This design was run with modified .lib files in place of the original ASAP7 PDK's. Gate delays, capacitances and power were changed (see the excerpt below), so these are not the results of the original ASAP7. The PDK's .lef, .gds and wire RC files are unchanged.

$ cat src/rtl/rsa_decrypt.sv
// RSA decryptor: recovers an 8-bit plaintext as c^D mod N using right-to-left
// square-and-multiply, one exponent bit per cycle, with valid/ready on both sides.
module rsa_decrypt #(
    parameter int N      = 3233,
    parameter int D      = 2753,
    parameter int D_BITS = 12,
    parameter int CW     = 13,
    parameter int RW     = 12
) (
    input  logic          clk,
    input  logic          reset,
    input  logic          in_valid,
    input  logic [CW-1:0] in_data,
    output logic          in_ready,
    output logic          out_valid,
    output logic [7:0]    out_data,
    output logic          out_err,
    input  logic          out_ready,
    output logic          busy
);

    localparam int CNT_W = $clog2(D_BITS + 1);
    localparam int PW    = 2 * RW;

    localparam logic [PW-1:0]     N_P      = PW'(N);
    localparam logic [CW-1:0]     N_C      = CW'(N);
    localparam logic [D_BITS-1:0] D_INIT   = D_BITS'(D);
    localparam logic [CNT_W-1:0]  CNT_LAST = CNT_W'(D_BITS - 1);
    localparam logic [RW-1:0]     BYTE_MAX = RW'(255);

    typedef enum logic [1:0] {
        S_IDLE,
        S_STEP,
        S_DONE
    } state_t;

    state_t r_state;
    state_t w_state_nxt;

    logic [RW-1:0]     r_result;
    logic [RW-1:0]     r_base;
    logic [D_BITS-1:0] r_exp;
    logic [CNT_W-1:0]  r_cnt;
    logic              r_range;
    logic [7:0]        r_out_data;
    logic              r_out_err;

    logic [PW-1:0] w_prod_rb;
    logic [PW-1:0] w_prod_bb;
    logic [RW-1:0] w_mod_rb;
    logic [RW-1:0] w_mod_bb;
    logic [RW-1:0] w_in_mod;
    logic [RW-1:0] w_res_nxt;
    logic          w_in_range_err;
    logic          w_last;

    // Both products are kept at full width and reduced in the same cycle.
    assign w_prod_rb      = PW'(r_result) * PW'(r_base);
    assign w_prod_bb      = PW'(r_base) * PW'(r_base);
    assign w_mod_rb       = RW'(w_prod_rb % N_P);
    assign w_mod_bb       = RW'(w_prod_bb % N_P);
    assign w_in_mod       = RW'(in_data % N_C);
    assign w_in_range_err = (in_data >= N_C);
    assign w_res_nxt      = r_exp[0] ? w_mod_rb : r_result;
    assign w_last         = (r_cnt == CNT_LAST);

    always_ff @(posedge clk) begin
        if (reset) begin
            r_state <= S_IDLE;
        end else begin
            r_state <= w_state_nxt;
        end
    end

    always_comb begin
        w_state_nxt = r_state;
        in_ready    = 1'b0;
        busy        = 1'b0;
        out_valid   = 1'b0;
        case (r_state)
            S_IDLE: begin
                in_ready = 1'b1;
                if (in_valid) begin
                    w_state_nxt = S_STEP;
                end
            end
            S_STEP: begin
                busy = 1'b1;
                if (w_last) begin
                    w_state_nxt = S_DONE;
                end
            end
            S_DONE: begin
                busy      = 1'b1;
                out_valid = 1'b1;
                if (out_ready) begin
                    w_state_nxt = S_IDLE;
                end
            end
            default: begin
                w_state_nxt = S_IDLE;
            end
        endcase
    end

    always_ff @(posedge clk) begin
        if (reset) begin
            r_result   <= RW'(1);
            r_base     <= '0;
            r_exp      <= '0;
            r_cnt      <= '0;
            r_range    <= 1'b0;
            r_out_data <= '0;
            r_out_err  <= 1'b0;
        end else begin
            case (r_state)
                S_IDLE: begin
                    if (in_valid) begin
                        r_base   <= w_in_mod;
                        r_result <= RW'(1);
                        r_exp    <= D_INIT;
                        r_cnt    <= '0;
                        r_range  <= w_in_range_err;
                    end
                end
                S_STEP: begin
                    r_result <= w_res_nxt;
                    r_base   <= w_mod_bb;
                    r_exp    <= r_exp >> 1;
                    r_cnt    <= r_cnt + CNT_W'(1);
                    // Outputs are captured from the final product so they survive the next job's init.
                    if (w_last) begin
                        r_out_data <= w_res_nxt[7:0];
                        r_out_err  <= r_range | (w_res_nxt > BYTE_MAX);
                    end
                end
                default: begin
                end
            endcase
        end
    end

    assign out_data = r_out_data;
    assign out_err  = r_out_err;

endmodule

$ cat config.mk
export PLATFORM = asap7
export DESIGN_NAME = rsa_decrypt
export DESIGN_NICKNAME = d
export VERILOG_FILES = /design/src/rtl/rsa_decrypt.sv
export SDC_FILE = /design/constraint.sdc
export NUM_CORES = 1
export LEC_CHECK = 0
export BUFFER_PORTS_ARGS = -buffer_cell BUFx2_ASAP7_75t_R
export CORE_MARGIN = 0.75
export CORE_UTILIZATION = 42
export CORNER = WC
export DETAILED_ROUTE_END_ITERATION = 16
export GPL_TIMING_DRIVEN = 0
export PLACE_DENSITY = 0.56
export SYNTH_ARGS = -nofsm -noshare
export SYNTH_HDL_FRONTEND = slang
export SYNTH_SLANG_ARGS = --single-unit
export WC_NLDM_LIB_FILES = /design/modified/asap7sc7p5t_AO_RVT_SS_nldm_211120.lib /design/modified/asap7sc7p5t_INVBUF_RVT_SS_nldm_220122.lib /design/modified/asap7sc7p5t_OA_RVT_SS_nldm_211120.lib /design/modified/asap7sc7p5t_SIMPLE_RVT_SS_nldm_211120.lib /design/modified/asap7sc7p5t_SEQ_RVT_SS_nldm_220123.lib
$ cat constraint.sdc
# times in ps, capacitances in fF
create_clock -name clk -period 9090 [get_ports clk]
set_clock_uncertainty 5 [all_clocks]
set_input_delay 0 -clock clk [delete_from_list [all_inputs] [get_ports clk]]
set_output_delay 0 -clock clk [all_outputs]
set_load 0.5 [all_outputs]
$ cat asap7_excerpts/config.mk
# Some lines of asap7/config.mk
# A value set with ?= is a default, which the design's own settings replace.
export DONT_USE_CELLS          = *x1p*_ASAP7* *xp*_ASAP7*
export DONT_USE_CELLS          += SDF* ICG*
export IO_PLACER_H             ?= M4
export IO_PLACER_V             ?= M5
export PLACE_DENSITY ?= 0.60
export MIN_ROUTING_LAYER       ?= M2
export MIN_CLK_ROUTING_LAYER   ?= M4
export MAX_ROUTING_LAYER       ?= M7
$ cat asap7_excerpts/tech.lef
# Some lines of asap7/lef/asap7_tech_1x_201209.lef
LAYER M2
  TYPE ROUTING ;
  DIRECTION HORIZONTAL ;
  WIDTH 0.018 ;
  PITCH 0.045 0.036 ;
END M2
LAYER M3
  TYPE ROUTING ;
  DIRECTION VERTICAL ;
  PITCH 0.036 ;
  WIDTH 0.018 ;
END M3
LAYER M4
  TYPE ROUTING ;
  DIRECTION HORIZONTAL ;
  PITCH 0.048 ;
  WIDTH 0.024 ;
END M4
LAYER M5
  TYPE ROUTING ;
  DIRECTION VERTICAL ;
  PITCH 0.048 ;
  WIDTH 0.024 ;
END M5
LAYER M6
  TYPE ROUTING ;
  DIRECTION HORIZONTAL ;
  PITCH 0.064 ;
  WIDTH 0.032 ;
END M6
LAYER M7
  TYPE ROUTING ;
  DIRECTION VERTICAL ;
  PITCH 0.064 ;
  WIDTH 0.032 ;
  TYPE ROUTING ;
  DIRECTION VERTICAL ;
END M7
# Some lines of asap7/lef/asap7sc7p5t_28_R_1x_220121a.lef
SITE asap7sc7p5t
  CLASS CORE ;
  SIZE 0.054 BY 0.270 ;
END asap7sc7p5t
$ cat asap7_excerpts/setRC.tcl
# Some lines of asap7/setRC.tcl
# Resistance in kohm and capacitance in fF, per um of wire. Final timing uses extracted values instead.
set_layer_rc -layer M2 -resistance 4.62311E-02 -capacitance 1.84542E-01
set_layer_rc -layer M3 -resistance 3.63251E-02 -capacitance 1.53955E-01
set_layer_rc -layer M4 -resistance 2.03083E-02 -capacitance 1.89434E-01
set_layer_rc -layer M5 -resistance 1.93005E-02 -capacitance 1.71593E-01
set_layer_rc -layer M6 -resistance 1.18619E-02 -capacitance 1.76146E-01
set_layer_rc -layer M7 -resistance 1.25311E-02 -capacitance 1.47030E-01
set_wire_rc -signal -resistance 3.23151E-02 -capacitance 1.73323E-01
set_wire_rc -clock -resistance 5.13971E-02 -capacitance 1.44549E-01
$ cat asap7_excerpts/modified/cells.lib
/* modified .lib (not the original values) */
/* Excerpt of the modified library that the flow read. Cells: for some kinds of gate, the type with
   the most total area after synthesis of the first run. Some cells of the worst setup path after
   layout of the first run are included. Delay tables are given for some arcs of that path, cut to
   the rows and columns near its slews and loads. Of an arc's conditions, only those that set its
   delay on the path are kept. The other tables are samples, cut to their first index points. Units
   and nominal conditions, the same in each file, are given once. Other cells, attributes and tables
   are omitted. */
/* /design/modified/asap7sc7p5t_AO_RVT_SS_nldm_211120.lib (modified) */
library (asap7sc7p5t_AO_RVT_SS_nldm_211120) {
  delay_model : table_lookup;
  capacitive_load_unit (1,ff);
  leakage_power_unit : "1pW";
  time_unit : "1ps";
  voltage_unit : "1V";
  nom_voltage : 0.63;
  lu_table_template (delay_template_7x7_x1) {
    variable_1 : input_net_transition;
    variable_2 : total_output_net_capacitance;
  }
  cell (AO21x1_ASAP7_75t_R) {
    area : 0.08748;
    leakage_power () {
      value : 829.696;
    }
    pin (Y) {
      direction : output;
      function : "(A1 * A2) + (B)";
      max_capacitance : 46.08;
    }
    pin (A1) {
      direction : input;
      capacitance : 0.694583;
    }
    pin (A2) {
      direction : input;
      capacitance : 0.71314;
    }
    pin (B) {
      direction : input;
      capacitance : 0.71434;
    }
  }
  cell (AO221x1_ASAP7_75t_R) {
    area : 0.1458;
    pin (Y) {
      direction : output;
      function : "(A1 * A2) + (B1 * B2) + (C)";
      max_capacitance : 46.08;
      timing () {
        related_pin : "C";
        timing_sense : positive_unate;
        timing_type : combinational;
        when : "(A1 * !A2 * !B1 * !B2)";
        cell_rise (delay_template_7x7_x1) {
          index_1 ("10, 20, 40");
          index_2 ("0.72, 1.44");
          values ( \
            "52.7294, 62.7065", \
            "59.9385, 69.959", \
            "73.4813, 83.5126" \
          );
        }
      }
    }
    pin (A1) {
      direction : input;
      capacitance : 0.590159;
    }
    pin (A2) {
      direction : input;
      capacitance : 0.546302;
    }
    pin (B1) {
      direction : input;
      capacitance : 0.652936;
    }
    pin (B2) {
      direction : input;
      capacitance : 0.608932;
    }
    pin (C) {
      direction : input;
      capacitance : 0.604658;
    }
  }
}
/* /design/modified/asap7sc7p5t_INVBUF_RVT_SS_nldm_220122.lib (modified) */
library (asap7sc7p5t_INVBUF_RVT_SS_nldm_211120) {
  lu_table_template (delay_template_7x7_x1) {
    variable_1 : input_net_transition;
    variable_2 : total_output_net_capacitance;
  }
  cell (BUFx2_ASAP7_75t_R) {
    area : 0.0729;
    leakage_power () {
      value : 754.36;
    }
    pin (Y) {
      direction : output;
      function : "A";
      max_capacitance : 92.16;
      timing () {
        related_pin : "A";
        timing_sense : positive_unate;
        timing_type : combinational;
        cell_rise (delay_template_7x7_x1) {
          index_1 ("40, 80, 160");
          index_2 ("5.76, 11.52, 23.04");
          values ( \
            "59.9423, 81.5255, 124.458", \
            "72.0845, 93.8199, 136.611", \
            "88.8406, 110.707, 153.489" \
          );
        }
      }
    }
    pin (A) {
      direction : input;
      capacitance : 0.440655;
    }
  }
  cell (INVx1_ASAP7_75t_R) {
    area : 0.04374;
    leakage_power () {
      value : 304.078;
    }
    pin (Y) {
      direction : output;
      function : "!A";
      max_capacitance : 46.08;
      timing () {
        related_pin : "A";
        timing_sense : negative_unate;
        timing_type : combinational;
        cell_rise (delay_template_7x7_x1) {
          index_1 ("20, 40, 80");
          index_2 ("0.72, 1.44, 2.88, 5.76");
          values ( \
            "23.7276, 31.2449, 45.7323, 74.4173", \
            "31.4616, 41.8489, 57.573, 86.341", \
            "41.6986, 56.1623, 77.8814, 110.04" \
          );
        }
      }
    }
    pin (A) {
      direction : input;
      capacitance : 0.682944;
    }
  }
}
/* /design/modified/asap7sc7p5t_OA_RVT_SS_nldm_211120.lib (modified) */
library (asap7sc7p5t_OA_RVT_SS_nldm_211120) {
  lu_table_template (delay_template_7x7_x1) {
    variable_1 : input_net_transition;
    variable_2 : total_output_net_capacitance;
  }
  cell (OA21x2_ASAP7_75t_R) {
    area : 0.10206;
    leakage_power () {
      value : 1572.28;
    }
    pin (Y) {
      direction : output;
      function : "(A1 * B) + (A2 * B)";
      max_capacitance : 92.16;
      timing () {
        related_pin : "A1";
        timing_sense : positive_unate;
        timing_type : combinational;
        cell_rise (delay_template_7x7_x1) {
          index_1 ("5, 10");
          index_2 ("1.44, 2.88, 5.76");
          values ( \
            "36.5387, 43.5594, 55.8132", \
            "38.3914, 45.4217, 57.6795" \
          );
        }
      }
    }
    pin (A1) {
      direction : input;
      capacitance : 0.528395;
    }
    pin (A2) {
      direction : input;
      capacitance : 0.559212;
    }
    pin (B) {
      direction : input;
      capacitance : 0.547556;
    }
  }
}
/* /design/modified/asap7sc7p5t_SIMPLE_RVT_SS_nldm_211120.lib (modified) */
library (asap7sc7p5t_SIMPLE_RVT_SS_nldm_211120) {
  lu_table_template (delay_template_7x7_x1) {
    variable_1 : input_net_transition;
    variable_2 : total_output_net_capacitance;
  }
  power_lut_template (power_template_7x7_x1) {
    variable_1 : input_transition_time;
    variable_2 : total_output_net_capacitance;
  }
  cell (AND2x2_ASAP7_75t_R) {
    area : 0.08748;
    leakage_power () {
      value : 1648.68;
    }
    pin (Y) {
      direction : output;
      function : "(A * B)";
      max_capacitance : 92.16;
      timing () {
        related_pin : "A";
        timing_sense : positive_unate;
        timing_type : combinational;
        cell_rise (delay_template_7x7_x1) {
          index_1 ("5, 10, 20");
          index_2 ("1.44, 2.88");
          values ( \
            "44.1973, 53.0593", \
            "46.4245, 55.2822", \
            "50.5161, 59.3461" \
          );
        }
      }
    }
    pin (A) {
      direction : input;
      capacitance : 0.478821;
    }
    pin (B) {
      direction : input;
      capacitance : 0.524715;
    }
  }
  cell (FAx1_ASAP7_75t_R) {
    area : 0.20412;
    leakage_power () {
      value : 1868.15;
    }
    pin (CON) {
      direction : output;
      function : "(!A * !B) + (!A * !CI) + (!B * !CI)";
      max_capacitance : 46.08;
      internal_power () {
        related_pin : "CI";
        when : "(!A * B)";
        rise_power (power_template_7x7_x1) {
          index_1 ("5, 10");
          index_2 ("0.72, 1.44");
          values ( \
            "0.165671, 0.166261", \
            "0.164661, 0.16568" \
          );
        }
      }
    }
    pin (SN) {
      direction : output;
      function : "(A * B * !CI) + (A * !B * CI) + (!A * B * CI) + (!A * !B * !CI)";
      max_capacitance : 46.08;
      timing () {
        related_pin : "CON";
        timing_sense : negative_unate;
        timing_type : combinational_rise;
        when : "(!A * !B * CI)";
        cell_rise (delay_template_7x7_x1) {
          index_1 ("40, 80, 160");
          index_2 ("0.72, 1.44, 2.88");
          values ( \
            "30.1317, 38.3981, 53.3829", \
            "39.0449, 50.3221, 68.2639", \
            "50.4134, 65.7802, 90.2359" \
          );
        }
      }
    }
    pin (A) {
      direction : input;
      capacitance : 2.28673;
    }
    pin (B) {
      direction : input;
      capacitance : 2.50209;
    }
    pin (CI) {
      direction : input;
      capacitance : 1.8987;
    }
  }
  cell (NAND2x1_ASAP7_75t_R) {
    area : 0.08748;
    leakage_power () {
      value : 734.328;
    }
    pin (Y) {
      direction : output;
      function : "(!A) + (!B)";
      max_capacitance : 46.08;
      timing () {
        related_pin : "A";
        timing_sense : negative_unate;
        timing_type : combinational;
        cell_rise (delay_template_7x7_x1) {
          index_1 ("40, 80, 160, 320");
          index_2 ("2.88, 5.76");
          values ( \
            "64.4396, 92.3398", \
            "86.1746, 115.802", \
            "117.246, 157.448", \
            "160.477, 215.097" \
          );
        }
      }
    }
    pin (A) {
      direction : input;
      capacitance : 0.980393;
    }
    pin (B) {
      direction : input;
      capacitance : 0.979911;
    }
  }
  cell (NOR2x1_ASAP7_75t_R) {
    area : 0.08748;
    leakage_power () {
      value : 527.487;
    }
    pin (Y) {
      direction : output;
      function : "(!A * !B)";
      max_capacitance : 46.08;
      timing () {
        related_pin : "A";
        timing_sense : negative_unate;
        timing_type : combinational;
        cell_fall (delay_template_7x7_x1) {
          index_1 ("80, 160");
          index_2 ("1.44, 2.88");
          values ( \
            "57.1546, 72.3186", \
            "79.3928, 100.722" \
          );
        }
      }
      internal_power () {
        related_pin : "B";
        rise_power (power_template_7x7_x1) {
          index_1 ("5, 10");
          index_2 ("0.72, 1.44");
          values ( \
            "0.184435, 0.187119", \
            "0.17949, 0.18271" \
          );
        }
      }
    }
    pin (A) {
      direction : input;
      capacitance : 0.987215;
    }
    pin (B) {
      direction : input;
      capacitance : 1.00344;
    }
  }
  cell (OR3x1_ASAP7_75t_R) {
    area : 0.08748;
    leakage_power () {
      value : 901.305;
    }
    pin (Y) {
      direction : output;
      function : "(A) + (B) + (C)";
      max_capacitance : 46.08;
      timing () {
        related_pin : "C";
        timing_sense : positive_unate;
        timing_type : combinational;
        cell_fall (delay_template_7x7_x1) {
          index_1 ("80, 160, 320");
          index_2 ("0.72, 1.44");
          values ( \
            "86.5855, 95.4671", \
            "99.131, 108.623", \
            "117.775, 127.96" \
          );
        }
      }
    }
    pin (A) {
      direction : input;
      capacitance : 0.686474;
    }
    pin (B) {
      direction : input;
      capacitance : 0.638629;
    }
    pin (C) {
      direction : input;
      capacitance : 0.63928;
    }
  }
  cell (XNOR2x2_ASAP7_75t_R) {
    area : 0.16038;
    leakage_power () {
      value : 1672.78;
    }
    pin (Y) {
      direction : output;
      function : "(A * B) + (!A * !B)";
      max_capacitance : 92.16;
      timing () {
        related_pin : "B";
        timing_sense : negative_unate;
        timing_type : combinational;
        when : "!A";
        cell_fall (delay_template_7x7_x1) {
          index_1 ("40, 80");
          index_2 ("1.44, 2.88");
          values ( \
            "112.912, 123.23", \
            "127.131, 137.389" \
          );
        }
      }
      internal_power () {
        related_pin : "B";
        when : "!A";
        rise_power (power_template_7x7_x1) {
          index_1 ("5, 10, 20");
          index_2 ("1.44, 2.88");
          values ( \
            "0.360565, 0.365709", \
            "0.357266, 0.362301", \
            "0.354011, 0.359076" \
          );
        }
      }
    }
    pin (A) {
      direction : input;
      capacitance : 1.10067;
    }
    pin (B) {
      direction : input;
      capacitance : 1.04773;
    }
  }
}
/* /design/modified/asap7sc7p5t_SEQ_RVT_SS_nldm_220123.lib (modified) */
library (asap7sc7p5t_SEQ_RVT_SS_nldm_220123) {
  lu_table_template (delay_template_7x7) {
    variable_1 : input_net_transition;
    variable_2 : total_output_net_capacitance;
  }
  cell (DFFHQNx1_ASAP7_75t_R) {
    area : 0.2916;
    leakage_power () {
      value : 1668.57;
    }
    pin (QN) {
      direction : output;
      function : "IQN";
      max_capacitance : 46.08;
      timing () {
        related_pin : "CLK";
        timing_sense : non_unate;
        timing_type : rising_edge;
        cell_rise (delay_template_7x7) {
          index_1 ("20, 40");
          index_2 ("1.44, 2.88");
          values ( \
            "110.716, 127.609", \
            "119.894, 136.786" \
          );
        }
      }
    }
    pin (CLK) {
      direction : input;
      capacitance : 0.513634;
    }
    pin (D) {
      direction : input;
      capacitance : 0.603435;
    }
    ff (IQN,IQNN) {
      clocked_on : "CLK";
      next_state : "!D";
    }
  }
}
The following results are with the modified .lib, not the original.
# ---- Cells and area after synthesis of the first run, for the excerpt's cell types
# cell_type n total_area_um2
set synth_cells_by_type {}
lappend synth_cells_by_type {XNOR2x2 293 46.991}
lappend synth_cells_by_type {FAx1 138 28.169}
lappend synth_cells_by_type {NOR2x1 260 22.745}
lappend synth_cells_by_type {AND2x2 212 18.546}
lappend synth_cells_by_type {AO21x1 209 18.283}
lappend synth_cells_by_type {NAND2x1 177 15.484}
lappend synth_cells_by_type {DFFHQNx1 52 15.163}
lappend synth_cells_by_type {OA21x2 141 14.390}
lappend synth_cells_by_type {INVx1 306 13.384}
lappend synth_cells_by_type {OR3x1 137 11.985}
lappend synth_cells_by_type {BUFx2 119 8.675}
lappend synth_cells_by_type {AO221x1 27 3.937}
lappend synth_cells_by_type {{types not in the excerpt (41)} 1156 148.497}
lappend synth_cells_by_type {total 3227 366.250}

# ---- Slew, load and delay along the final worst setup path of the first run
# Loads are pin plus wire capacitance. Wire resistance can move a delay away from a plain table lookup.
dict set report layout_path_start {
  kind {register to register}
  launch_clock_arrival_ps 84.9
}
# cell_type arc edge_in_out wire_delay_in_ps in_slew_ps fanout load_fF cell_delay_ps t_out_ps
set layout_path_arcs {}
lappend layout_path_arcs {DFFHQNx1 {CLK to QN} {rise to rise} 0.0 35.3 2 2.37 128.5 213.5}
lappend layout_path_arcs {BUFx2 {A to Y} {rise to rise} 0.4 70.8 10 12.26 91.0 304.8}
lappend layout_path_arcs {BUFx2 {A to Y} {rise to rise} 3.3 115.1 10 11.73 100.6 408.8}
lappend layout_path_arcs {BUFx2 {A to Y} {rise to rise} 2.0 109.5 10 13.56 106.3 517.1}
lappend layout_path_arcs {NOR2x1 {A to Y} {rise to fall} 0.8 124.2 1 2.65 85.0 602.8}
lappend layout_path_arcs {FAx1 {B to CON} {fall to rise} 0.3 86.6 2 3.91 104.7 707.8}
lappend layout_path_arcs {FAx1 {CON to SN} {rise to fall} 0.0 158.7 1 0.95 49.7 757.5}
lappend layout_path_arcs {INVx1 {A to Y} {fall to rise} 0.1 59.9 2 4.99 89.8 847.4}
lappend layout_path_arcs {FAx1 {B to CON} {rise to fall} 0.3 131.1 1 1.07 63.6 911.3}
lappend layout_path_arcs {FAx1 {CON to SN} {fall to rise} 0.0 67.5 1 0.80 37.4 948.8}
lappend layout_path_arcs {INVx1 {A to Y} {rise to fall} 0.0 75.1 1 2.56 62.4 1011.1}
lappend layout_path_arcs {FAx1 {B to CON} {fall to rise} 0.2 68.4 1 1.42 64.1 1075.4}
lappend layout_path_arcs {{(+54 left out)} -- -- -- -- -- -- -- --}
lappend layout_path_arcs {AO31x2 {A3 to Y} {rise to rise} 0.2 82.6 7 6.73 123.1 7581.2}
lappend layout_path_arcs {AOI21x1 {A2 to Y} {rise to fall} 1.4 114.5 3 3.29 88.8 7671.4}
lappend layout_path_arcs {OR4x1 {B to Y} {fall to fall} 0.2 155.2 5 4.01 159.2 7830.8}
lappend layout_path_arcs {AO21x1 {A2 to Y} {fall to fall} 0.6 93.4 2 2.18 111.6 7943.0}
lappend layout_path_arcs {AO22x1 {A1 to Y} {fall to fall} 0.1 62.0 4 3.55 133.8 8076.9}
lappend layout_path_arcs {NAND2x1 {A to Y} {fall to rise} 0.4 93.3 2 3.31 95.9 8173.2}
lappend layout_path_arcs {NAND2x2 {B to Y} {rise to fall} 0.2 112.3 9 9.15 86.0 8259.4}
lappend layout_path_arcs {OR3x1 {C to Y} {fall to fall} 1.4 111.7 1 0.76 92.1 8352.8}
lappend layout_path_arcs {INVx1 {A to Y} {fall to rise} 0.1 32.5 1 0.65 27.6 8380.5}
lappend layout_path_arcs {AO221x1 {C to Y} {rise to rise} 0.0 30.5 1 1.13 72.8 8453.3}
lappend layout_path_arcs {XNOR2x2 {B to Y} {rise to fall} 0.1 57.8 1 1.89 122.3 8575.7}
lappend layout_path_arcs {AOI21x1 {A2 to Y} {fall to rise} 0.4 42.5 1 1.15 51.5 8627.6}
dict set report layout_capture {
  t_arrival_ps 8627.7
  required_ps 9132.8
  setup_slack_ps 505.1
}

The following results are with the modified .lib, not the original.
==> results of run 1 <==
-- area by class of cell --
class	count	area [um2]
clock buffers	6	1.08
clock inverters	2	0.175
multi-input cells	2715	325
repair buffers	33	2.43
well taps	273	7.96
plain buffers	154	12.2
flip-flops and latches	52	15.2
fillers	4644	490
inverters	306	13.4
-- logic make-up (layout without fill, tap and decap cells) --
logic type | count (synthesis) | in the layout | share of synthesized area [%]
flops | 52 | 52 | 4.14
buf+inv | 460 | 501 | 6.99
simple gates | 1248 | 1248 | 31.6
compound gates | 865 | 865 | 29.8
xor+xnor | 398 | 398 | 17.5
fa+ha+maj | 204 | 204 | 10.1
-- sequential cells by signal (all words and copies together), names as in the netlist --
| register | flops |
|---|---|
| r_cnt | 4 |
| r_range | 1 |
| r_exp | 12 |
| r_result | 12 |
| out_err | 1 |
| out_data | 8 |
| r_state | 2 |
| r_base | 12 |
-- tightest hold or removal path, delay by kind of cell --
kind            cells  cell delay (ps)
simple gates        1               37
compound gates      1               37
buf+inv             1               29
-- routing by layer --
metal / global-route usage [%] / share of wire, % / vias up / wire, um
M7: 0 / 0 / - / 0
M6: 0 / 0 / 0 / 0
M4: 1.16 / 5.4 / 49 / 454
M3: 24.0 / 56 / 1122 / 4650
M5: 0.432 / 0.55 / 0 / 46
M2: 22.9 / 38 / 16600 / 3220
M1: - / - / 11100 / -
-- through the flow --
stage	hold WS, ps	worst slack [ps]	cell area [um2]	instances	util (%)
floorplan	45.2	1256	366	3227	-
global placement	95.4	515	376	3528	43.4
detailed placement	95.0	558	376	3530	43.4
CTS	18.2	524	378	3540	43.5
global route	18.4	169	378	3541	43.6
finish	15.3	505	378	3541	43.6
-- worst min-delay path by stage --
stage / to / slack (ps)
3_3_place_gp: r_range / 95
6_report: r_range / 15
3_5_place_dp: r_range / 95
4_1_cts: r_range / 18
2_1_floorplan: r_range / 45
5_1_grt: r_range / 18
-- synthesized netlist by cell type, drive strengths merged (83+ instances only) --
cell / number / area, um2
FA: 138 / 28.2
OR3: 140 / 12.3
NOR2: 260 / 22.7
AND3: 128 / 11.3
XNOR2: 299 / 48.0
INV: 306 / 13.4
AND2: 213 / 18.7
OR2: 122 / 10.7
XOR2: 99 / 15.9
AOI21: 83 / 9.68
NAND2: 178 / 15.6
BUF: 154 / 12.2
OA211: 95 / 11.1
OA21: 141 / 14.4
AO21: 218 / 19.2
==> summary.md, run 1 <==
| Metric | Value |
|---|---|
| First-pass detailed-route iteration total | 4 |
| Number of distinct standard cells referenced by the synthesized netlist | 53 |
| Number of maximum-capacitance violations | 0 |
| Worst hold path type | in2reg |
| Required arrival time at the worst endpoint | 9133 ps |
| Mapped cell area | approximately 370 um2 |
| Slew of the pin with the lowest slew margin | slightly above 300 ps |
| Via density | 8.13 |
| Horiz. Die Dim | 31.0 um |
| Maximum number of buffers from clock root to sink | 2 |
| Clock tree from TritonCTS | done |
| Termination of the worst setup path | r_base[7] |
| Final Hold Violating Endpoints | 0 |
| Commonest non-fill, non-tap cell in the layout | INVx1_ASAP7_75t_R |
| Start of the worst register-to-register path | r_base[1] |
| Cell family with the largest share of critical-path delay | compound AO/OA/AOI/OAI gates |
| Critical path class | reg2reg |
| Pin count of the biggest net entering global routing | 17 |
| Share of synthesized registers carrying an async set or reset | 0% |
| Synth warn | 1 |
| Diodes inserted | 0 |
| Post-detailed-placement half-perimeter wirelength | 7030 um |
| Top library cells by usage in the layout, fill and taps aside | INVx1_ASAP7_75t_R, XNOR2x2_ASAP7_75t_R, NOR2x1_ASAP7_75t_R, AND2x2_ASAP7_75t_R, AO21x1_ASAP7_75t_R |
| Upper clock frequency limit | 116 MHz |
| Stage delay of the slowest cell on the critical path | between 200 and 250 ps |
| Count of pins over their slew limit | 0 |
| Depth of the worst register-to-register path | 74 |
| Global-route wire length before repair | 13300 um |
| # H-tree levels | 2 |
| Sequential element share of the synthesized area | 4.14% |
| Clock period minus worst slack | 8585 ps |
| Cell at the slowest stage of the critical path | AO211x2_ASAP7_75t_R |
| Number of cells on the critical path | 74 |
| Residual antenna-violating net count after detailed routing | 0 |
| Overall overflow remaining after global route | 0 |
| Starting density of the core | a little over two fifths |
| Clock slew seen by the registers of the worst setup and hold paths | 36 ps |
| Cts bufs inserted | 5 |
| Min-Delay Startpoint | in_data[12] |
| Reg-to-Reg End | r_base[7] |
| Synthesized instance count | 3227 |
| Data arrival time of the worst path | roughly 8600 ps |
| Final-report setup violation count | 0 |
| Worst Path Max Fanout | 10 |
| Avg WL per Cell | 2.37 um |
| Avg Cell Area, Syn | 0.113 um2 |
| Final routed DRC violation total | 0 |
| Unrepaired setup endpoints after global routing | false |
| Global-route usage over all layers | 10.2% |
| Setup crit start kind | register |
| Max-Slew Margin vs Limit | between 5 and 6% |
| Via total after detailed routing | 28800 |
| Start point of the critical path | r_base[1] |
| Detailed-route wire length | 8380 um |
| I/O pin count | 29 |
| First-iteration detailed-routing DRC count | between 500 and 600 |
| Via count of the first global-routing pass | 26700 |
| Reg-to-reg setup timing slack | a little over 500 ps |
| Die Height | 31.0 um |
| Result of the run | complete, no violations |
| Critical Path Sink Type | register |
| Area growth from synthesis to final layout | 3.18% |
| Clock root buffer master | BUFx8_ASAP7_75t_R |
| Crit share post-route | 94.4% |
| Final net count | 3422 |
| Total of buffers placed on input and output ports | 28 |
| Leading register cell type out of synthesis | DFFHQNx1_ASAP7_75t_R |
| Cell depth of the worst hold path | 3 |
| RePlAce Congestion | slightly below 0.6 |
| Worst-skew pair later-pin latency | about 87 ps |
| Die Footprint | around 960 um2 |
| Post-CTS Setup Bufs | 0 |
| Standard cell core area | 868 um2 |
| Quantity of hold-fixing buffers added after cts | 2 |
| Post-synthesis sequential element count | 52 |
| Number of buffer and inverter stages on the critical path | 11 |
| Total of cells resized after clock tree synthesis | 0 |
| Clock Sink Count | 52 |
| Placement Rows | 109 |
| Ratio of cells with drive above 1 in the final layout | between 40% and 50% |
| Sum Neg Setup Slack | 0 ps |
| Net count after synthesis | 3382 |
Power of run 1 is not shown: default switching activity piles up to over one toggle a cycle in this logic, so the estimate is an artifact.
==> inputs of run 2 (changes only) <==
Settings changed: CORE_ASPECT_RATIO from default to 0.9.
The following results are with the modified .lib, not the original.
==> summary.md, run 2 (same netlist as run 1, synthesis figures left out) <==
| Metric | Value |
|---|---|
| Result of the run | complete, no violations |
| Pin count of the biggest net entering global routing | 17 |
| Global-route wire length before repair | 13600 um |
| Horiz. Die Dim | 32.6 um |
| Via density | ~8.3 |
| Detailed-route wire length | 8600 um |
| Setup crit start kind | register |
| Final Hold Violating Endpoints | 0 |
| Data arrival time of the worst path | 8623 ps |
| Via count of the first global-routing pass | 26300 |
| Area growth from synthesis to final layout | 3.02% |
| Clock tree from TritonCTS | done |
| Cts bufs inserted | 5 |
| Overall overflow remaining after global route | 0 |
| Clock slew seen by the registers of the worst setup and hold paths | 36 ps |
| Final routed DRC violation total | 0 |
| Global-route usage over all layers | 10.5% |
| Via total after detailed routing | 29200 |
| Start of the worst register-to-register path | r_base[0] |
| Diodes inserted | 0 |
| Count of pins over their slew limit | 0 |
| Cell at the slowest stage of the critical path | AO211x2_ASAP7_75t_R |
| Post-detailed-placement half-perimeter wirelength | 7280 um |
| Ratio of cells with drive above 1 in the final layout | 41.7% |
| Critical Path Sink Type | register |
| Worst-skew pair later-pin latency | 86 ps |
| Avg WL per Cell | 2.44 um |
| Final setup slack of the worst path | between 500 and 600 ps |
| Die Height | a little under 30 um |
| Die Footprint | 963 um2 |
| Total of buffers placed on input and output ports | 28 |
| Sum Neg Setup Slack | 0 ps |
| First-pass detailed-route iteration total | 4 |
| Quantity of hold-fixing buffers added after cts | 0 |
| I/O pin count | 29 |
| Most numerous cell on the critical path | AOI21x1_ASAP7_75t_R |
| Residual antenna-violating net count after detailed routing | 0 |
| Standard cell core area | 865 um2 |
| Required arrival time at the worst endpoint | 9138 ps |
| Top library cells by usage in the layout, fill and taps aside | INVx1_ASAP7_75t_R, XNOR2x2_ASAP7_75t_R, NOR2x1_ASAP7_75t_R, AND2x2_ASAP7_75t_R, AO21x1_ASAP7_75t_R |
| Reg-to-reg setup timing slack | 514 ps |
| Commonest non-fill, non-tap cell in the layout | INVx1_ASAP7_75t_R |
| Maximum number of buffers from clock root to sink | 2 |
| Hold path endpoint | r_range |
| Critical path class | reg2reg |
| RePlAce Congestion | 0.589 |
| Number of maximum-capacitance violations | 0 |
| Starting density of the core | roughly 42% |
| Final net count | 3420 |
| First-iteration detailed-routing DRC count | ~680 |
| Clock root buffer master | BUFx8_ASAP7_75t_R |
| Total of cells resized after clock tree synthesis | 0 |
| Slew of the pin with the lowest slew margin | 303 ps |
| Reg-to-Reg End | r_base[3] |
| Clock Sink Count | 52 |
| Min-Delay Startpoint | in_data[11] |
| Worst hold path type | in2reg |
| Stage delay of the slowest cell on the critical path | 221 ps |
| Final-report setup violation count | 0 |
| Clock period minus worst slack | 8576 ps |
| Placement Rows | ~100 |
| Crit share post-route | 94.3% |
| # H-tree levels | 2 |
| Max-Slew Margin vs Limit | under 10% |
| Post-CTS Setup Bufs | 0 |
| Cell depth of the worst hold path | 3 |
| Upper clock frequency limit | 117 MHz |
| Depth of the worst register-to-register path | 75 |
| Largest registers ranked by flip-flop count | r_base x12, r_exp x12, r_result x12 |
| Worst slack, placed | just under 600 ps |
| Worst Path Max Fanout | 10 |
| Unrepaired setup endpoints after global routing | false |
==> run 2: cell types whose count changed in the layout (fill, tap and decap cells not counted), sizes merged <==
| cell | before | now |
|---|---|---|
| BUF | 193 | 191 |
==> run 2: area by class of cell <==
class	instances	area, um2
plain buffers	154	12.2
clock buffers	6	1.08
multi-input cells	2715	325
flip-flops and latches	52	15.2
inverters	306	13.4
fillers	4500	488
well taps	258	7.52
repair buffers	31	2.27
clock inverters	2	0.175
==> run 2: how the worst max path moves through the flow <==
| stage | cells after the start | start | slack [ps] | endpoint |
|---|---|---|---|---|
| floorplan | 74 | r_base[10] | 1256 | r_base[7] |
| global placement | 74 | r_base[0] | 555 | r_base[7] |
| detailed placement | 75 | r_base[0] | 576 | r_base[7] |
| CTS | 75 | r_base[0] | 564 | r_base[7] |
| global route | 75 | r_base[10] | 196 | r_base[7] |
| finish | 75 | r_base[0] | 514 | r_base[3] |
==> run 2: per-stage QoR <==
stage | cell area [um2] | instances | hold slack (ps) | util (%)
after floorplan | 366 | 3227 | 45.2 | -
after detailed placement | 376 | 3515 | 106 | 43.5
after CTS | 377 | 3523 | 12.8 | 43.6
after global placement | 376 | 3513 | 106 | 43.4
final | 377 | 3524 | 8.52 | 43.6
after global routing | 377 | 3524 | 12.8 | 43.6
==> run 2: critical path: cells and delay by family, from the launching register on <==
family / cells / cell delay, ps
AOI/OAI and AO/OA: 40 / 4892
xor gates and xnor gates: 7 / 1072
and+or+nand+nor: 10 / 969
buffers and inverters: 13 / 900
adders and majority gates: 5 / 560
DFF: 1 / 103
==> run 2: routing by layer <==
layer	up-vias	track usage (%)	routed length, um
M4	47	2.28	810
M5	0	0.309	31
M7	-	0	0
M2	16600	28.1	3810
M6	0	0	0
M3	1544	20.0	3950
M1	11100	-	-
Power of run 2 is left out for the same reason.
